**src/rtl/pmem_line_arbiter.sv**
```systemverilog
// pmem_line_arbiter: N-port line-granularity arbiter onto the single physical-memory line port.
// Optional memory-error return is enabled by defining PMEM_LINE_ARB_ERROR_EN.

module pmem_line_arbiter_chk #(
  parameter int N_PORTS = 2
) (
  input  logic               clk,
  input  logic               reset,
  input  logic [N_PORTS-1:0] req_read,
  input  logic [N_PORTS-1:0] req_write
);
  // A port raising read and write together is resolved as a write, but is a requester bug.
  a_rw_exclusive: assert property (@(posedge clk) disable iff (reset)
    ((req_read & req_write) == {N_PORTS{1'b0}}));
endmodule

module pmem_line_arbiter #(
  parameter int N_PORTS        = 2,
  parameter int LINE_WIDTH     = 256,
  parameter int ADDR_WIDTH     = 32,
  parameter int FIXED_PRIORITY = 0
) (
  input  logic                          clk,
  input  logic                          reset,
  input  logic [N_PORTS-1:0]            req_read,
  input  logic [N_PORTS-1:0]            req_write,
  input  logic [N_PORTS*ADDR_WIDTH-1:0] req_address,
  input  logic [N_PORTS*LINE_WIDTH-1:0] req_wdata,
  output logic [N_PORTS-1:0]            req_resp,
  output logic [LINE_WIDTH-1:0]         req_rdata,
`ifdef PMEM_LINE_ARB_ERROR_EN
  input  logic                          pmem_error,
  output logic [N_PORTS-1:0]            req_error,
`endif
  input  logic                          pmem_resp,
  input  logic [LINE_WIDTH-1:0]         pmem_rdata,
  output logic                          pmem_read,
  output logic                          pmem_write,
  output logic [ADDR_WIDTH-1:0]         pmem_address,
  output logic [LINE_WIDTH-1:0]         pmem_wdata
);
  localparam int GW          = $clog2(N_PORTS);
  localparam int OFFSET_BITS = $clog2(LINE_WIDTH / 8);
  localparam logic [ADDR_WIDTH-1:0] LINE_MASK    = {ADDR_WIDTH{1'b1}} << OFFSET_BITS;
  localparam logic [N_PORTS-1:0]    PORT0_ONEHOT = {{(N_PORTS-1){1'b0}}, 1'b1};

  typedef enum logic [1:0] {IDLE = 2'd0, BUSY = 2'd1, DONE = 2'd2} state_t;

  state_t                  state_r;
  state_t                  state_next_s;
  logic [N_PORTS-1:0]      req_any_s;
  logic [GW-1:0]           win_s;
  logic [GW-1:0]           grant_r;
  logic [GW-1:0]           last_grant_r;
  logic                    err_s;
  logic                    finish_s;
  logic [ADDR_WIDTH-1:0]   addr_a_s  [N_PORTS];
  logic [LINE_WIDTH-1:0]   wdata_a_s [N_PORTS];

  for (genvar p = 0; p < N_PORTS; p++) begin : g_unpack
    assign addr_a_s[p]  = req_address[p*ADDR_WIDTH +: ADDR_WIDTH];
    assign wdata_a_s[p] = req_wdata[p*LINE_WIDTH +: LINE_WIDTH];
  end

  assign req_any_s = req_read | req_write;
`ifdef PMEM_LINE_ARB_ERROR_EN
  assign err_s = pmem_error;
`else
  assign err_s = 1'b0;
`endif
  assign finish_s = pmem_resp | err_s;

  // Winner selection: scan upward from last_grant_r+1 with wrap, or from index 0 in fixed mode.
  always_comb begin
    int            idx;
    logic [GW-1:0] idx_s;
    logic          found;
    win_s = {GW{1'b0}};
    found = 1'b0;
    idx   = 32'sd0;
    idx_s = {GW{1'b0}};
    for (int k = 1; k <= N_PORTS; k++) begin
      if (FIXED_PRIORITY != 0) begin
        idx = k - 1;
      end else begin
        idx = (int'(last_grant_r) + k) % N_PORTS;
      end
      idx_s = GW'(idx);
      if (!found && req_any_s[idx_s]) begin
        win_s = idx_s;
        found = 1'b1;
      end else begin
        found = found;
      end
    end
  end

  // State register.
  always_ff @(posedge clk) begin
    if (reset) begin
      state_r <= IDLE;
    end else begin
      state_r <= state_next_s;
    end
  end

  // Next-state logic.
  always_comb begin
    state_next_s = state_r;
    case (state_r)
      IDLE: begin
        if (|req_any_s) state_next_s = BUSY;
        else            state_next_s = IDLE;
      end
      BUSY: begin
        if (finish_s) state_next_s = DONE;
        else          state_next_s = BUSY;
      end
      DONE:    state_next_s = IDLE;
      default: state_next_s = IDLE;
    endcase
  end

  // Request capture, pmem strobes and the one-cycle response registers.
  always_ff @(posedge clk) begin
    if (reset) begin
      grant_r      <= {GW{1'b0}};
      last_grant_r <= GW'(N_PORTS - 1);
      req_resp     <= {N_PORTS{1'b0}};
      req_rdata    <= {LINE_WIDTH{1'b0}};
      pmem_read    <= 1'b0;
      pmem_write   <= 1'b0;
      pmem_address <= {ADDR_WIDTH{1'b0}};
      pmem_wdata   <= {LINE_WIDTH{1'b0}};
`ifdef PMEM_LINE_ARB_ERROR_EN
      req_error    <= {N_PORTS{1'b0}};
`endif
    end else begin
      case (state_r)
        IDLE: begin
          if (|req_any_s) begin
            grant_r      <= win_s;
            pmem_read    <= ~req_write[win_s];
            pmem_write   <= req_write[win_s];
            pmem_address <= addr_a_s[win_s] & LINE_MASK;
            pmem_wdata   <= wdata_a_s[win_s];
          end
        end
        BUSY: begin
          // pmem_write still holds the captured op, so it also selects write-vs-read data.
          if (finish_s) begin
            pmem_read  <= 1'b0;
            pmem_write <= 1'b0;
            req_resp   <= PORT0_ONEHOT << grant_r;
            req_rdata  <= (pmem_write || err_s) ? {LINE_WIDTH{1'b0}} : pmem_rdata;
`ifdef PMEM_LINE_ARB_ERROR_EN
            req_error  <= err_s ? (PORT0_ONEHOT << grant_r) : {N_PORTS{1'b0}};
`endif
          end
        end
        DONE: begin
          req_resp  <= {N_PORTS{1'b0}};
          req_rdata <= {LINE_WIDTH{1'b0}};
`ifdef PMEM_LINE_ARB_ERROR_EN
          req_error <= {N_PORTS{1'b0}};
`endif
          if (FIXED_PRIORITY == 0) begin
            last_grant_r <= grant_r;
          end
        end
        default: begin
          req_resp <= {N_PORTS{1'b0}};
        end
      endcase
    end
  end

  pmem_line_arbiter_chk #(.N_PORTS(N_PORTS)) u_chk (
    .clk       (clk),
    .reset     (reset),
    .req_read  (req_read),
    .req_write (req_write)
  );
endmodule

```
**config.mk**
```make
export PLATFORM = ihp-sg13g2
export DESIGN_NAME = pmem_line_arbiter
export DESIGN_NICKNAME = d
export VERILOG_FILES = /design/src/rtl/pmem_line_arbiter.sv
export SDC_FILE = /design/constraint.sdc
export NUM_CORES = 1
export LEC_CHECK = 0
export ABC_AREA = 1
export BUFFER_PORTS_ARGS = -buffer_cell sg13g2_buf_2
export CAP_MARGIN = 20
export CELL_PAD_IN_SITES_DETAIL_PLACEMENT = 0
export CELL_PAD_IN_SITES_GLOBAL_PLACEMENT = 1
export CORE_AREA = 18 18 458 461
export DETAILED_ROUTE_END_ITERATION = 8
export DIE_AREA = 0 0 476 479
export GPL_TIMING_DRIVEN = 0
export PLACE_DENSITY_LB_ADDON = 0.1
export REMOVE_ABC_BUFFERS = 1
export SLEW_MARGIN = 20
export SYNTH_ARGS = -nofsm -noshare
export SYNTH_HDL_FRONTEND = slang
export SYNTH_SLANG_ARGS = --single-unit
```
**constraint.sdc**
```tcl
create_clock -name clk -period 1 [get_ports clk]
set_input_delay 0.05 -clock clk [delete_from_list [all_inputs] [get_ports clk]]
set_output_delay 0.05 -clock clk [all_outputs]
set_load 0.02 [all_outputs]
```
# Word-level counts from Yosys, hierarchy flattened
# Cells that the tools add are included.
# totals
elab_cells	62
ff_bits	547
in_bits	839
output_inout_bits	548
# op_classes
bitwise	4
reduce_logical	10
shift	1
addsub	2
n_lt_le_gt_ge	4
muxes	28
eq_ne	4
# op_table
operator	count
$mux W256	5
$pmux W256 S2	1
$mux W32	3
$mux W1	13
$pmux W2 S2	2
$lt A1 B2 Y1 const B	3
$reduce_and A2 Y1	3
$mux W2	2
$ne A2 B2 Y1 const B	2
$pmux W1 S2	2
$reduce_bool A2 Y1	2
$reduce_and A3 Y1	1
$add A1 B1 Y1 const B	2
$eq A2 B1 Y1 const B	1
$eq A2 B2 Y1 const B	1
$ge A2 B2 Y1 const B	1
$logic_not A2 Y1	1
$not A1 Y1	2
$not A1 Y2	1
$or A2 B2 Y2	1
$reduce_or A2 Y1	1
$shl A1 B1 Y2 const A	1
$logic_and A1 B1 Y1	1
$logic_not A1 Y1	1

# Logic depth before layout (Yosys ltp)
# Gate-level depths: netlist of the first run.
# depth
ltp_word	12
mapped_depth	10
mapped_depth_nobuf	8

# Worst setup path after synthesis of the first run
# OpenSTA, ideal clock, no wires.
# synth_timing
path_kind	reg2reg
from	reg state_r[0]
to	reg req_rdata[100]
arrival_time_ps	847
setup_ps	123
path_stages_with_launch	10
slack_ps	30
t_required_ps	877
n_path_buf	3
synth_period_minus_slack_ps	970
cell_sequence	dfrbpq_1 inv_4 nor2_2 nand2_2 nor2_2 buf_8 buf_16 buf_16 a22oi_1 nor2_2
# synth_between
elab_chain_len	3
word_cells_on_any_way	6
cone_classes	eq/ne: 3; mux: 1; reduce/logical: 2
# synth_lines
element	line	source
start, declared	49	state_t state_r;
start signal, assigned	103	state_r <= state_next_s;
$eq A2 B1 Y1 or $eq A2 B2 Y1 (tied branches)	139	case (state_r)
$ne A2 B2 Y1 (no line) or $reduce_bool A2 Y1 (tied branches)	--	
$reduce_and A2 Y1 (no line)	--	
end signal, assigned	130	req_rdata <= {LINE_WIDTH{1'b0}};
end signal, assigned	155	req_rdata <= (pmem_write || err_s) ? {LINE_WIDTH{1'b0}} : pmem_rdata;
end signal, assigned	163	req_rdata <= {LINE_WIDTH{1'b0}};
end, declared	30	output logic [LINE_WIDTH-1:0] req_rdata,
# Several ways; a longest one is shown, not always the timed one.
# A chain may end at the register's enable or synchronous reset.

# Worst setup path in the final report of the first run
# layout_timing
from	reg state_r[1]
to	reg pmem_wdata[143]
# layout_between
elab_chain_len	2
# layout_lines
element	line	source
$logic_not A2 Y1	139	
$reduce_and A2 Y1 (no line)	--	
end signal, assigned	134	pmem_wdata <= {LINE_WIDTH{1'b0}};
end signal, assigned	146	pmem_wdata <= wdata_a_s[win_s];
end, declared	40	output logic [LINE_WIDTH-1:0] pmem_wdata
# Every way passes these cells.

==> results of run 1 <==
synthesized netlist by cell type:
master / instances / area (um^2)
sg13g2_dfrbpq_1: 547 / 26800
sg13g2_a21oi_1: 391 / 3547
sg13g2_nand2_1: 292 / 2119
sg13g2_o21ai_1: 286 / 2595
sg13g2_a22oi_1: 257 / 2788
sg13g2_nor2_2: 228 / 2482
sg13g2_a21oi_2: 181 / 2627
sg13g2_buf_8: 69 / 1628
sg13g2_buf_16: 51 / 2313
sg13g2_buf_4: 48 / 696.7
sg13g2_buf_2: 46 / 417.3
sg13g2_buf_1: 37 / 268.5
sg13g2_nor2_1: 36 / 261.3
sg13g2_inv_1: 7 / 38.10
sg13g2_inv_4: 3 / 32.66
sg13g2_nand2_2: 3 / 32.66
sg13g2_nand3_1: 2 / 18.14
sg13g2_and2_1: 1 / 9.072
sg13g2_inv_2: 1 / 7.258
sg13g2_inv_8: 1 / 18.14
sg13g2_nand2b_1: 1 / 9.072
sg13g2_tiehi: 1 / 7.258
sg13g2_tielo: 1 / 7.258
layout make-up:
type                            count  share of cell area [%]
Timing Repair Buffer             2700                   40.91
Tie cell                          552                   4.437
Antenna cell                        4                 0.02411
Sequential cell                   547                   29.68
Inverter                           12                  0.1607
Multi-Input combinational cell   1678                   19.87
Clock buffer                       98                   4.923
worst paths after layout:
check                           cells past startpoint        start  slack (ns)              end
worst max-delay path                               15   state_r[1]       -0.33  pmem_wdata[143]
worst min-delay path                                3        reset        0.12    req_rdata[18]
worst max register to register                     15   state_r[1]       -0.33  pmem_wdata[143]
worst min register to register                      2  req_resp[1]        0.30      req_resp[1]
what timing repair did:
item,CTS,global route
hold endpoints to repair,545,0
pin swaps,24,103
hold buffers,825,0
resized for setup,759,470
setup buffers,45,86
endpoints found under the setup margin,546,544
gates cloned,0,0
report_power, final:
group          internal, uW  switching, uW
Combinational          8120           7580
Clock                 14200           7630
Sequential            32100            650
Total                 54400          15900
routing by layer:
layer	global-route usage (%)	vias to the layer above	part of all wire, %
Metal5	0	-	0.17
Metal4	0.4088	40	2.4
Metal3	21.16	570	49
Metal1	-	14888	-
Metal2	26.38	14139	49
kinds of logic (layout without fill, tap and decap cells):
family                 count (synthesis)  count (layout)
flip-flops                           547             547
AO/OA/AOI/OAI                       1115            1115
other                                  2             556
AND/OR/NAND/NOR                      563             563
buffers and inverters                263            2810
stage by stage:
| step | util [%] | setup WS, ns | instance area [um^2] |
|---|---|---|---|
| after floorplan | - | -7.145 | 47400 |
| after detailed placement | 32.52 | -2.015 | 62690 |
| after global routing | 46.84 | -0.4098 | 90290 |
| after global placement | 31.04 | -16.72 | 59840 |
| final | 46.84 | -0.3286 | 90300 |
| after CTS | 44.27 | -0.3335 | 85340 |
worst register-to-register path, delay by kind of cell, from the launching register on:
family	cells	stage delay, ns
buffers and inverters	11	0.76
AOI/OAI and AO/OA	3	0.21
DFF	1	0.19
and+or+nand+nor	1	0.06
state kept, by name, indices dropped and copies added (netlist names):
register and cells:
pmem_write 1, pmem_read 1, last_grant_r 1, req_resp 2, req_rdata 256, pmem_address 27, grant_r 1, state_r 2
pmem_wdata 256
==> results.md, run 1 <==
Run status:
- The run finished, with violations left.
- The checks that failed: fanout limit, setup timing.

Placed design:
- Port buffering added roughly 1400 buffers.
- The number of placed instances with taps included is approximately 4600.
- The routability congestion estimate is 0.6404.
- The HPWL after detailed placement is 177300 um.

Timing:
- The final worst clock skew is approximately 0.012 ns.
- The final critical path takes up 132.9% of the cycle.
- The max-fanout violation count is 1.
- The number of hold violations in the final report came to 0.
- Based on the critical path, the design can be clocked at up to about 750 MHz.
- Setup repair after global routing could not meet its margin everywhere.
- Setup slack on the critical path of the routed design comes to -0.3286 ns.
- The transition time at the pin with the least slew margin is around 0.29 ns.
- The minimum hold slack is 0.1206 ns.
- After routing, the total negative slack on setup checks comes to -119.94 ns.
- The relative slew slack is approximately 90%.
- The total count of max-transition violations in the final report is 0.
- The worst path in the final design needs a cycle of 1.329 ns, including I/O delays and setup.
- Setup violations remaining at the end of the flow were counted as between 500 and 600.

Setup path:
- The most numerous cell on the critical path is sg13g2_buf_16.
- Together, buffers and inverters on the worst path number 11.
- The arrival time reported for the critical path endpoint is 1.56 ns.
- The delay of the slowest cell on the worst path is about 0.19 ns.
- In this run the worst path has a maximum fanout of 8.
- The critical path is of the reg2reg type.
- The top cell family by delay on the critical path is buffers and inverters.
- The critical path goes through inv_4, nand2_2, a21oi_2, buf_8, buf_16, buf_16, buf_16, inv_16, buf_4, buf_16, buf_16, buf_8, buf_16, a21oi_2, a21oi_2.
- STA classifies the critical path startpoint as a register.
- The endpoint class of the critical path is a register.
- The worst path required time is 1.23 ns.
- The slowest stage of the critical path belongs to the cell sg13g2_dfrbpq_2.

Clocking:
- The clock tree synthesis step divided the H-tree into 4 levels.
- The buffer cell driving the clock tree root is sg13g2_buf_16.
- The CTS tree is built.
- In this run, CTS created clock tree buffers numbering 86.
- After clock tree synthesis, the clock-pin slew on the worst setup and hold paths is 0.03 ns.
- The clock latency of the later-clocked register in the worst-skew pair is 0.35 ns.
- The maximum clock insertion buffer count is 3.
- Counting every sink on the clock net gives 547.

Cells and area:
- Compared with the post-synthesis result, the final layout area differs by 85.31%.
- Registers take about 27000 um^2.
- The most common library cell in the layout ignoring fill and taps is sg13g2_buf_2.
- The count of placed standard cells in the final layout, fillers left out is about 5600.
- The area of combinational cells with multiple inputs is around 18000 um^2.
- Counting the fill cells in the layout gives approximately 11000.
- The library cells used most frequently in the layout, excluding fill and tap cells, are sg13g2_buf_2 (1437), sg13g2_dlygate4sd3_1 (825), sg13g2_tiehi (547).
- The fraction of final layout cells with drive strength greater than 1 is between 40% and 50%.
- The net total in the final layout is roughly 6400.

Power and ir drop:
- The power density over the cells is a little under 800 nW/um^2.
- The highest ir drop seen on vdd is between 20000 and 25000 uV.
- The standby leakage power is ~7.3 uW.
- The overall power consumption is roughly 70000 uW.

Global routing:
- The initial antenna violation count came to 18.
- The wire length of the first global-routing pass is roughly 290000 um.
- Entering global routing, the biggest net connects 17 pins.
- The number of global-route vias before repair is between 30000 and 40000.
- The total global routing track utilization is a little under an eighth.
- The sum of overflow across all layers after global routing is 0.

Min path:
- The path class of the tightest hold or removal check is in2reg.

Floorplan:
- In this run the core area contains approximately 120 standard-cell rows.
- The design received a total of 0 well taps at floorplan.
- The number of top-level pins is between 1000 and 1500.
- The total area inside the core boundary comes to between 150000 and 200000 um^2.
- The die boundary width is around 480 um.
- The die boundary height is 479 um.
- The total die area is approximately 230000 um^2.
- The initial utilization of the core area, before any placement, comes to about a quarter.

Yosys:
- By area, the combinational part of the netlist is dominated by compound AO/OA/AOI/OAI gates.
- The register area share after synthesis is a little under three fifths.
- The distinct cell type count after synthesis is 23.
- The mean area per synthesized cell is about 20 um^2.
- The mapped netlist covers 48730 um^2.
- The simple-gate share of the synthesized area is just over 10%.
- For this run, the number of Yosys warnings is 1.
- The number of register bits inferred by synthesis is between 500 and 600.
- The synthesized netlist cell count is roughly 2500.
- Measured against the total synthesized area, the mux share comes to 0%.
- The fraction of the mapped netlist area in compound gates is approximately a quarter.
- The xor/xnor share of the synthesized area is 0%.

Routing:
- The number of violations reported at the end of detailed-routing iteration 0 is 1483.
- The Metal4 wire length is approximately 5300 um.
- The wire length the detailed router placed on Metal2 is between 100000 and 150000 um.
- The post-detailed-route count of antenna-violating nets is 0.
- The number of iterations in the first detailed-routing pass is 8.
- Dividing the detail-routed wire length by the instance count gives about 39 um.
- The via count is 29637.
- In the routed layout, each cell is associated on average with a via count of approximately 5.3.
- For this block, the routed nets add up to between 200000 and 250000 um of wire.
- Wire segments on Metal3 add up to ~110000 um in the final route.
- The remaining routing DRC violations is 0.

Run:
- Max-cap violations in this run came to 0.
Note: power is estimated with default switching activity, not from simulation.
==> run 2: changes to the inputs <==
--- a/config.mk
+++ b/config.mk
@@ -6,13 +6,13 @@
 export NUM_CORES = 1
 export LEC_CHECK = 0
 export ABC_AREA = 1
-export BUFFER_PORTS_ARGS = -buffer_cell sg13g2_buf_2
 export CAP_MARGIN = 20
-export CELL_PAD_IN_SITES_DETAIL_PLACEMENT = 0
-export CELL_PAD_IN_SITES_GLOBAL_PLACEMENT = 1
-export CORE_AREA = 18 18 458 461
+export CELL_PAD_IN_SITES_DETAIL_PLACEMENT = 1
+export CELL_PAD_IN_SITES_GLOBAL_PLACEMENT = 2
+export CORE_AREA = 18 18 459 462
 export DETAILED_ROUTE_END_ITERATION = 8
-export DIE_AREA = 0 0 476 479
+export DIE_AREA = 0 0 477 480
+export DONT_BUFFER_PORTS = 1
 export GPL_TIMING_DRIVEN = 0
 export PLACE_DENSITY_LB_ADDON = 0.1
 export REMOVE_ABC_BUFFERS = 1
==> run 2 against run 1 <==
Effect of this change: the flow finishes with violations (hold timing, fanout limit, setup timing); combinational power decreased by 32%; clock power about the same; register-to-register slack got worse by 0.03 ns; first-iteration DRC count decreased by 4.2%; global-route usage decreased by 0.75 points; critical path type unchanged; largest power group unchanged.
==> results.md, run 2 (synthesized netlist as in run 1, its figures left out) <==
Routing:
- The number of iterations in the first detailed-routing pass is 5 (-3).
- The remaining routing DRC violations is 0 (unchanged).
- The via count is 25121 (-15%).
- The Metal4 wire length is 4659 um (-11%).
- The wire length after detailed routing is 209300 um (-4.9%).
- The length of routed Metal3 wiring is 101100 um (-6.1%).
- The post-detailed-route count of antenna-violating nets is 0 (unchanged).
- The number of violations reported at the end of detailed-routing iteration 0 came to 1421 (-4.2%).
- The average wire length per cell after detail routing is 50.51 um (+28%).
- The ratio of routed vias to standard cells is 6.063 (+14%).
- The wire length the detailed router placed on Metal2 is 103300 um (-3.2%).

Clocking:
- The number of H-tree levels came to 4 (unchanged).
- The clock latency of the later-clocked register in the worst-skew pair was 0.36 ns (about the same).
- The CTS clock-pin slew for the worst setup and hold paths is 0.03 ns (about the same).
- The clock net sink count came to 547 (unchanged).
- The CTS tree is built.
- The maximum clock insertion buffer count was 3 (unchanged).
- In this run the clock root is driven by a sg13g2_buf_16.
- The number of buffers inserted during clock tree synthesis is 86 (unchanged).

Timing:
- The max-fanout violation count is 1 (unchanged).
- The minimum hold slack is -0.2127 ns (-0.3333 ns).
- The transition time at the pin with the least slew margin came to 0.4455 ns (+0.1584 ns).
- The final worst clock skew came to 0.01268 ns (+0.0008582 ns).
- The final worst-path setup slack came to -0.3616 ns (-0.03301 ns).
- The shortest period the worst path allows is 1.362 ns (+0.03300 ns).
- The setup-violating endpoint count in the final report was 543 (-0.37%).
- Setup repair after global routing could not meet its margin everywhere.
- The total count of max-transition violations in the final report is 0 (unchanged).
- The number of hold violations in the final report is 175 (+175).
- The highest clock rate was 734.5 MHz (-2.4%).
- The final critical-path share of the clock period came to 136.2% (+3.3 points).
- The relative slew slack came to 82.23% (-6.3 points).

Floorplan:
- The number of standard-cell rows in the floorplan was 117 (+0.86%).
- The die boundary width is 477 um (+0.21%).
- The die boundary height is 480 um (+0.21%).
- The total die area was 229000 um^2 (+0.42%).
- The effective utilization at floorplan is 25.01% (-0.27 points).
- The total core area was 194900 um^2 (+1.1%).
- The tap cell instance count came to 0 (unchanged).
- The number of top-level pins is 1387 (unchanged).

Placed design:
- The placement-stage cell area is 49870 um^2 (-20%).
- The routability congestion estimate is 0.6467 (+0.98%).
- The total of buffers placed on input and output ports is 0 (-100%).
- The HPWL after detailed placement came to 166700 um (-5.9%).

Min path:
- The worst hold path belongs to the class in2reg.

Power and ir drop:
- The share of total power in sequential cells is 51.7% (+5.1 points).
- The combinational cell fraction of total power is 15.8% (-6.5 points).
- The overall power consumption is 67140 uW (-4.5%).
- The switching power summed over all nets is 15010 uW (-5.4%).
- The standby leakage power is 7.871 uW (+7.8%).
- The highest ir drop seen on vdd came to 13750 uV (-37%).
- The clock network fraction of design power is 32.4% (+1.3 points).
- The internal power summed over all cells came to 52120 uW (-4.2%).
- The share of total power consumed by net switching is 22.36% (-0.21 points).
- The power density over the cells is 878.5 nW/um^2 (+13%).

Global routing:
- The sum of overflow across all layers after global routing is 0 (unchanged).
- The maximum number of pins on one net before global-route repair was 263 (+246).
- The initial antenna violation count is 7 (-11).
- The number of global-route vias before repair is 25901 (-18%).
- The total global routing track utilization is 11.12% (-0.75 points).
- The wire length of the first global-routing pass is 269900 um (-7.3%).

Setup path:
- The endpoint class of the critical path is a register.
- The maximum fanout encountered on the critical timing path came to 8 (unchanged).
- The worst setup path is of the reg2reg kind.
- The arrival time reported for the critical path endpoint is 1.58 ns (+0.02 ns).
- The startpoint type of the worst setup path is a register.
- The worst path required time came to 1.21 ns (-0.02 ns).

Cells and area:
- The layout-stage area growth over the synthesis result is 56.83%.
- The net total in the final layout is 4971 (-23%).
- The final cell area excluding filler cells is 76420 um^2 (-15%).
- The library cell used most frequently in the layout, excluding fill and tap cells, is sg13g2_dlygate4sd3_1.
- The library cells used most frequently in the layout, excluding fill and tap cells, are sg13g2_dlygate4sd3_1 (824), sg13g2_tiehi (547), sg13g2_dfrbpq_1 (544).
- In the final layout, the registers with the most flip-flops are pmem_wdata x256, req_rdata x256, pmem_address x27.
- The fraction of final layout cells with drive strength greater than 1 is 29.00% (-16 points).

Run status:
- The flow ran to the end, but the final reports show violations.
- The final reports fail on hold timing, fanout limit, setup timing.

Run:
- The reported max-cap violation count is 0 (unchanged).
-- run 2: cell type report --
| cell class | instances | area (um^2) |
|---|---|---|
| diodes | 1 | 5.443 |
| clock buffers | 98 | 4445 |
| fillers | 12825 | 118500 |
| inverters | 12 | 145.2 |
| multi-input cells | 1678 | 18070 |
| flip-flops and latches | 547 | 26800 |
| tie cells | 552 | 4006 |
| repair buffers | 1255 | 22950 |
-- run 2: power by group through the flow --
stage | Clock [uW] | Sequential, uW | Combinational, uW
2_1_floorplan | 0 | 33900 | 4740
3_3_place_gp | 0 | 34100 | 6580
3_5_place_dp | 0 | 35000 | 4720
4_1_cts | 22100 | 34800 | 8740
5_1_grt | 22900 | 34900 | 11400
6_report | 21800 | 34700 | 10600
-- run 2: metal layers --
| layer | global-route usage [%] | share of wire, % | vias up |
|---|---|---|---|
| Metal2 | 25.20 | 49 | 12553 |
| Metal1 | - | - | 12018 |
| Metal5 | 0 | 0.11 | - |
| Metal3 | 19.47 | 48 | 527 |
| Metal4 | 0.3210 | 2.2 | 23 |
-- run 2: worst max-delay path: stages (launching register included) --
cell and delay, ns:
sg13g2_dfrbpq_2 0.19, sg13g2_inv_4 0.03, sg13g2_nand2_2 0.06, sg13g2_a21oi_2 0.08
sg13g2_buf_8 0.10, sg13g2_buf_1 0.09, sg13g2_buf_8 0.08, sg13g2_buf_16 0.07
sg13g2_buf_2 0.08, sg13g2_buf_8 0.09, sg13g2_buf_8 0.09, sg13g2_buf_8 0.08
sg13g2_o21ai_1 0.07, sg13g2_a21oi_1 0.10
-- run 2: final timing paths --
path,endpoint,slack (ns),start,cells after the start
min,req_rdata[74],-0.21,reset,1
max,pmem_address[31],-0.36,state_r[0],13
max reg2reg,pmem_address[31],-0.36,state_r[0],13
min reg2reg,grant_r,0.33,grant_r,2
-- run 2: through the flow --
stage	instances	TNS [ns]	hold slack (ns)	utilization [%]	setup WS [ns]
detailed placement	3129	-588.02	0.1663	25.59	-1.955
global route	4143	-161.71	-0.2522	39.22	-0.4210
floorplan	2789	-2616.78	0.1027	-	-7.145
CTS	3922	-121.39	-0.2531	36.16	-0.3428
global placement	2789	-5427.89	0.1656	24.32	-15.58
finish	4143	-114.16	-0.2127	39.22	-0.3616
-- run 2: what timing repair did --
item / CTS / global route
hold buffers: 654 / 170
setup buffers: 42 / 55
hold endpoints to repair: 545 / 248
endpoints found under the setup margin: 544 / 544
pin swaps: 88 / 87
gates resized for setup: 836 / 393
==> run 3: changes to the inputs <==
--- a/config.mk
+++ b/config.mk
@@ -10,6 +10,8 @@
 export CELL_PAD_IN_SITES_DETAIL_PLACEMENT = 1
 export CELL_PAD_IN_SITES_GLOBAL_PLACEMENT = 2
 export CORE_AREA = 18 18 459 462
+export CTS_BUF_LIST = sg13g2_buf_8
+export CTS_CLUSTER_SIZE = 5
 export DETAILED_ROUTE_END_ITERATION = 8
 export DIE_AREA = 0 0 477 480
 export DONT_BUFFER_PORTS = 1
==> run 3 against run 2 <==
Effect of this change: the flow still finishes with violations (hold timing, fanout limit, setup timing); clock power down 25%; sequential share of layout area increased by 2.2 points; register-to-register slack improved by 0.05 ns; setup slack gained 0.053 ns; maximum frequency increased by 4.1%; non-clock buffer count shrank 52.
==> results.md, run 3 (synthesized netlist as in run 1, its figures left out) <==
Timing:
- The relative slew slack is 78.00% (-4.2 points).
- The final worst-path setup slack came to -0.3083 ns (+0.05323 ns).
- The transition time at the pin with the least slew margin is 0.5517 ns (+0.1062 ns).
- The max-fanout violation count is 1 (unchanged).
- The shortest period the worst path allows was 1.308 ns (-0.05323 ns).
- The final worst clock skew is 0.02292 ns (+0.01023 ns).
- The final critical-path share of the clock period was 130.8% (-5.3 points).
- The highest clock rate is 764.3 MHz (+4.1%).
- Setup repair after global routing could not meet its margin everywhere.
- The total count of max-transition violations in the final report is 0 (unchanged).
- The setup-violating endpoint count in the final report came to 542 (-0.18%).
- The minimum hold slack is -0.2620 ns (-0.04927 ns).
- The number of hold violations in the final report is 184 (+5.1%).

Run:
- The reported max-cap violation count was 0 (unchanged).

Cells and area:
- The largest registers in the layout are pmem_wdata x256, req_rdata x256, pmem_address x27.
- The layout-stage area growth over the synthesis result is 47.53%.
- The net total in the final layout is 4960 (-0.22%).
- The fraction of final layout cells with drive strength greater than 1 is 25.25% (-3.7 points).
- The most common library cell in the layout ignoring fill and taps is sg13g2_dlygate4sd3_1.
- In the layout the commonest cells are sg13g2_dlygate4sd3_1 (823), sg13g2_tiehi (547), sg13g2_dfrbpq_1 (544).
- The count of placed standard cells in the final layout, fillers left out came to 4123 (-0.48%).
- The count of fill cells added during filler insertion was 13152 (+2.5%).
- The final cell area excluding filler cells was 71890 um^2 (-5.9%).

Clocking:
- CTS placed an instance of sg13g2_buf_8 at the clock tree root.
- The CTS clock-pin slew for the worst setup and hold paths was 0.03 ns (about the same).
- The clock latency of the later-clocked register in the worst-skew pair was 0.42 ns (+0.06 ns).
- The number of H-tree levels is 4 (unchanged).
- The maximum clock insertion buffer count was 3 (unchanged).
- The clock net sink count came to 547 (unchanged).
- The number of buffers inserted during clock tree synthesis is 127 (+48%).
- The CTS tree is built.

Power and ir drop:
- The power density over the cells is 841.4 nW/um^2 (-4.2%).
- The highest ir drop seen on vdd is 11900 uV (-13%).
- The standby leakage power is 8.023 uW (+1.9%).

Setup path:
- The arrival time reported for the critical path endpoint was 1.58 ns (about the same).
- The startpoint type of the worst setup path is a register.
- The worst setup path is captured at a register.
- The maximum fanout encountered on the critical timing path was 6 (-2).
- The worst path required time is 1.28 ns (+0.07 ns).
- The kind of critical path is reg2reg.

Routing:
- The remaining routing DRC violations came to 0 (unchanged).
- The average wire length per cell after detail routing is 50.71 um (+0.40%).
- The via count was 25016 (-0.42%).
- The number of iterations in the first detailed-routing pass is 5 (unchanged).
- The ratio of routed vias to standard cells is 6.067 (about the same).
- The wire length after detailed routing came to 209100 um (about the same).
- The number of violations reported at the end of detailed-routing iteration 0 is 1174 (-17%).
- The post-detailed-route count of antenna-violating nets was 0 (unchanged).

Floorplan:
- The die boundary width is 477 um (unchanged).
- The total die area is 229000 um^2 (unchanged).
- The effective utilization at floorplan is 25.01% (unchanged).
- The tap cell instance count came to 0 (unchanged).
- The die boundary height was 480 um (unchanged).
- The number of top-level pins is 1387 (unchanged).
- The total core area was 194900 um^2 (unchanged).
- The number of standard-cell rows in the floorplan came to 117 (unchanged).

Global routing:
- The maximum number of pins on one net before global-route repair is 263 (unchanged).
- The total global routing track utilization was 11.12% (about the same).
- The number of global-route vias before repair is 26050 (+0.58%).
- The sum of overflow across all layers after global routing came to 0 (unchanged).
- The wire length of the first global-routing pass is 270200 um (+0.13%).
- The initial antenna violation count came to 6 (-1).

Run status:
- The checks that failed: hold timing, fanout limit, setup timing.
- The run finished, with violations left.

Placed design:
- The number of placed instances with taps included is 3129 (unchanged).
- The placement-stage cell area was 49870 um^2 (unchanged).
- The HPWL after detailed placement is 166700 um (unchanged).
- The routability congestion estimate is 0.6467 (unchanged).
- The total of buffers placed on input and output ports was 0 (unchanged).
- The worst setup timing slack at the placement stage is -1.955 ns (unchanged).

Min path:
- The path type of the worst min-delay path is in2reg.
[run 3: power breakdown]
part	switching (uW)	internal (uW)
combinational	4510	4820
clock	6930	9500
sequential	2640	32100
total	14100	46400
[run 3: cell type report]
type	instances	area (um^2)	area share, %
Tie cell	552	4006	5.573
Timing Repair Buffer	1203	20480	28.50
Sequential cell	547	26800	37.28
Antenna cell	1	5.443	0.007572
Inverter	12	152.4	0.2120
Clock buffer	130	3066	4.265
Multi-Input combinational cell	1678	17370	24.16
[run 3: repair_timing]
| action | in CTS | in global routing |
|---|---|---|
| endpoints found under the hold margin | 545 | 249 |
| gates resized for setup | 683 | 214 |
| setup buffers | 27 | 15 |
| pin swaps | 51 | 39 |
| hold buffers | 658 | 165 |
| setup endpoints to repair | 544 | 544 |
[run 3: stage by stage]
step / hold slack (ns) / power [uW] / utilization [%] / setup TNS, ns
after floorplan: 0.1027 / 38650 / - / -2616.78
after global placement: 0.1656 / 40630 / 24.32 / -5427.89
after detailed placement: 0.1663 / 39700 / 25.59 / -588.02
after CTS: -0.2971 / 59620 / 34.81 / -129.52
after global routing: -0.3113 / 62510 / 36.89 / -185.63
final: -0.2620 / 60480 / 36.89 / -102.07
[run 3: critical path: stages, from the launching register on]
cell and delay (ns):
sg13g2_dfrbpq_2 0.20, sg13g2_inv_4 0.03, sg13g2_nand2_2 0.06, sg13g2_a21oi_2 0.08, sg13g2_buf_8 0.10, sg13g2_buf_16 0.07
sg13g2_buf_16 0.07, sg13g2_inv_16 0.03, sg13g2_buf_16 0.08, sg13g2_buf_16 0.07, sg13g2_buf_16 0.07, sg13g2_buf_2 0.12
sg13g2_a21oi_1 0.10, sg13g2_a21oi_1 0.09
[run 3: metal layers]
layer	share of wire, %	routed length [um]	GRT usage (%)	vias to the layer above
Metal1	-	-	-	11983
Metal2	49	102500	25.02	12504
Metal3	48	101200	19.52	517
Metal4	2.5	5156	0.4377	12
Metal5	0.076	158	0	-
[run 3: worst paths after layout]
path                   start  slack [ns]  cells past startpoint             end
hold reg to reg      grant_r        0.33                      2         grant_r
hold / removal         reset       -0.26                      1  req_rdata[216]
setup / recovery  state_r[1]       -0.31                     13  pmem_wdata[11]
setup reg to reg  state_r[1]       -0.31                     13  pmem_wdata[11]
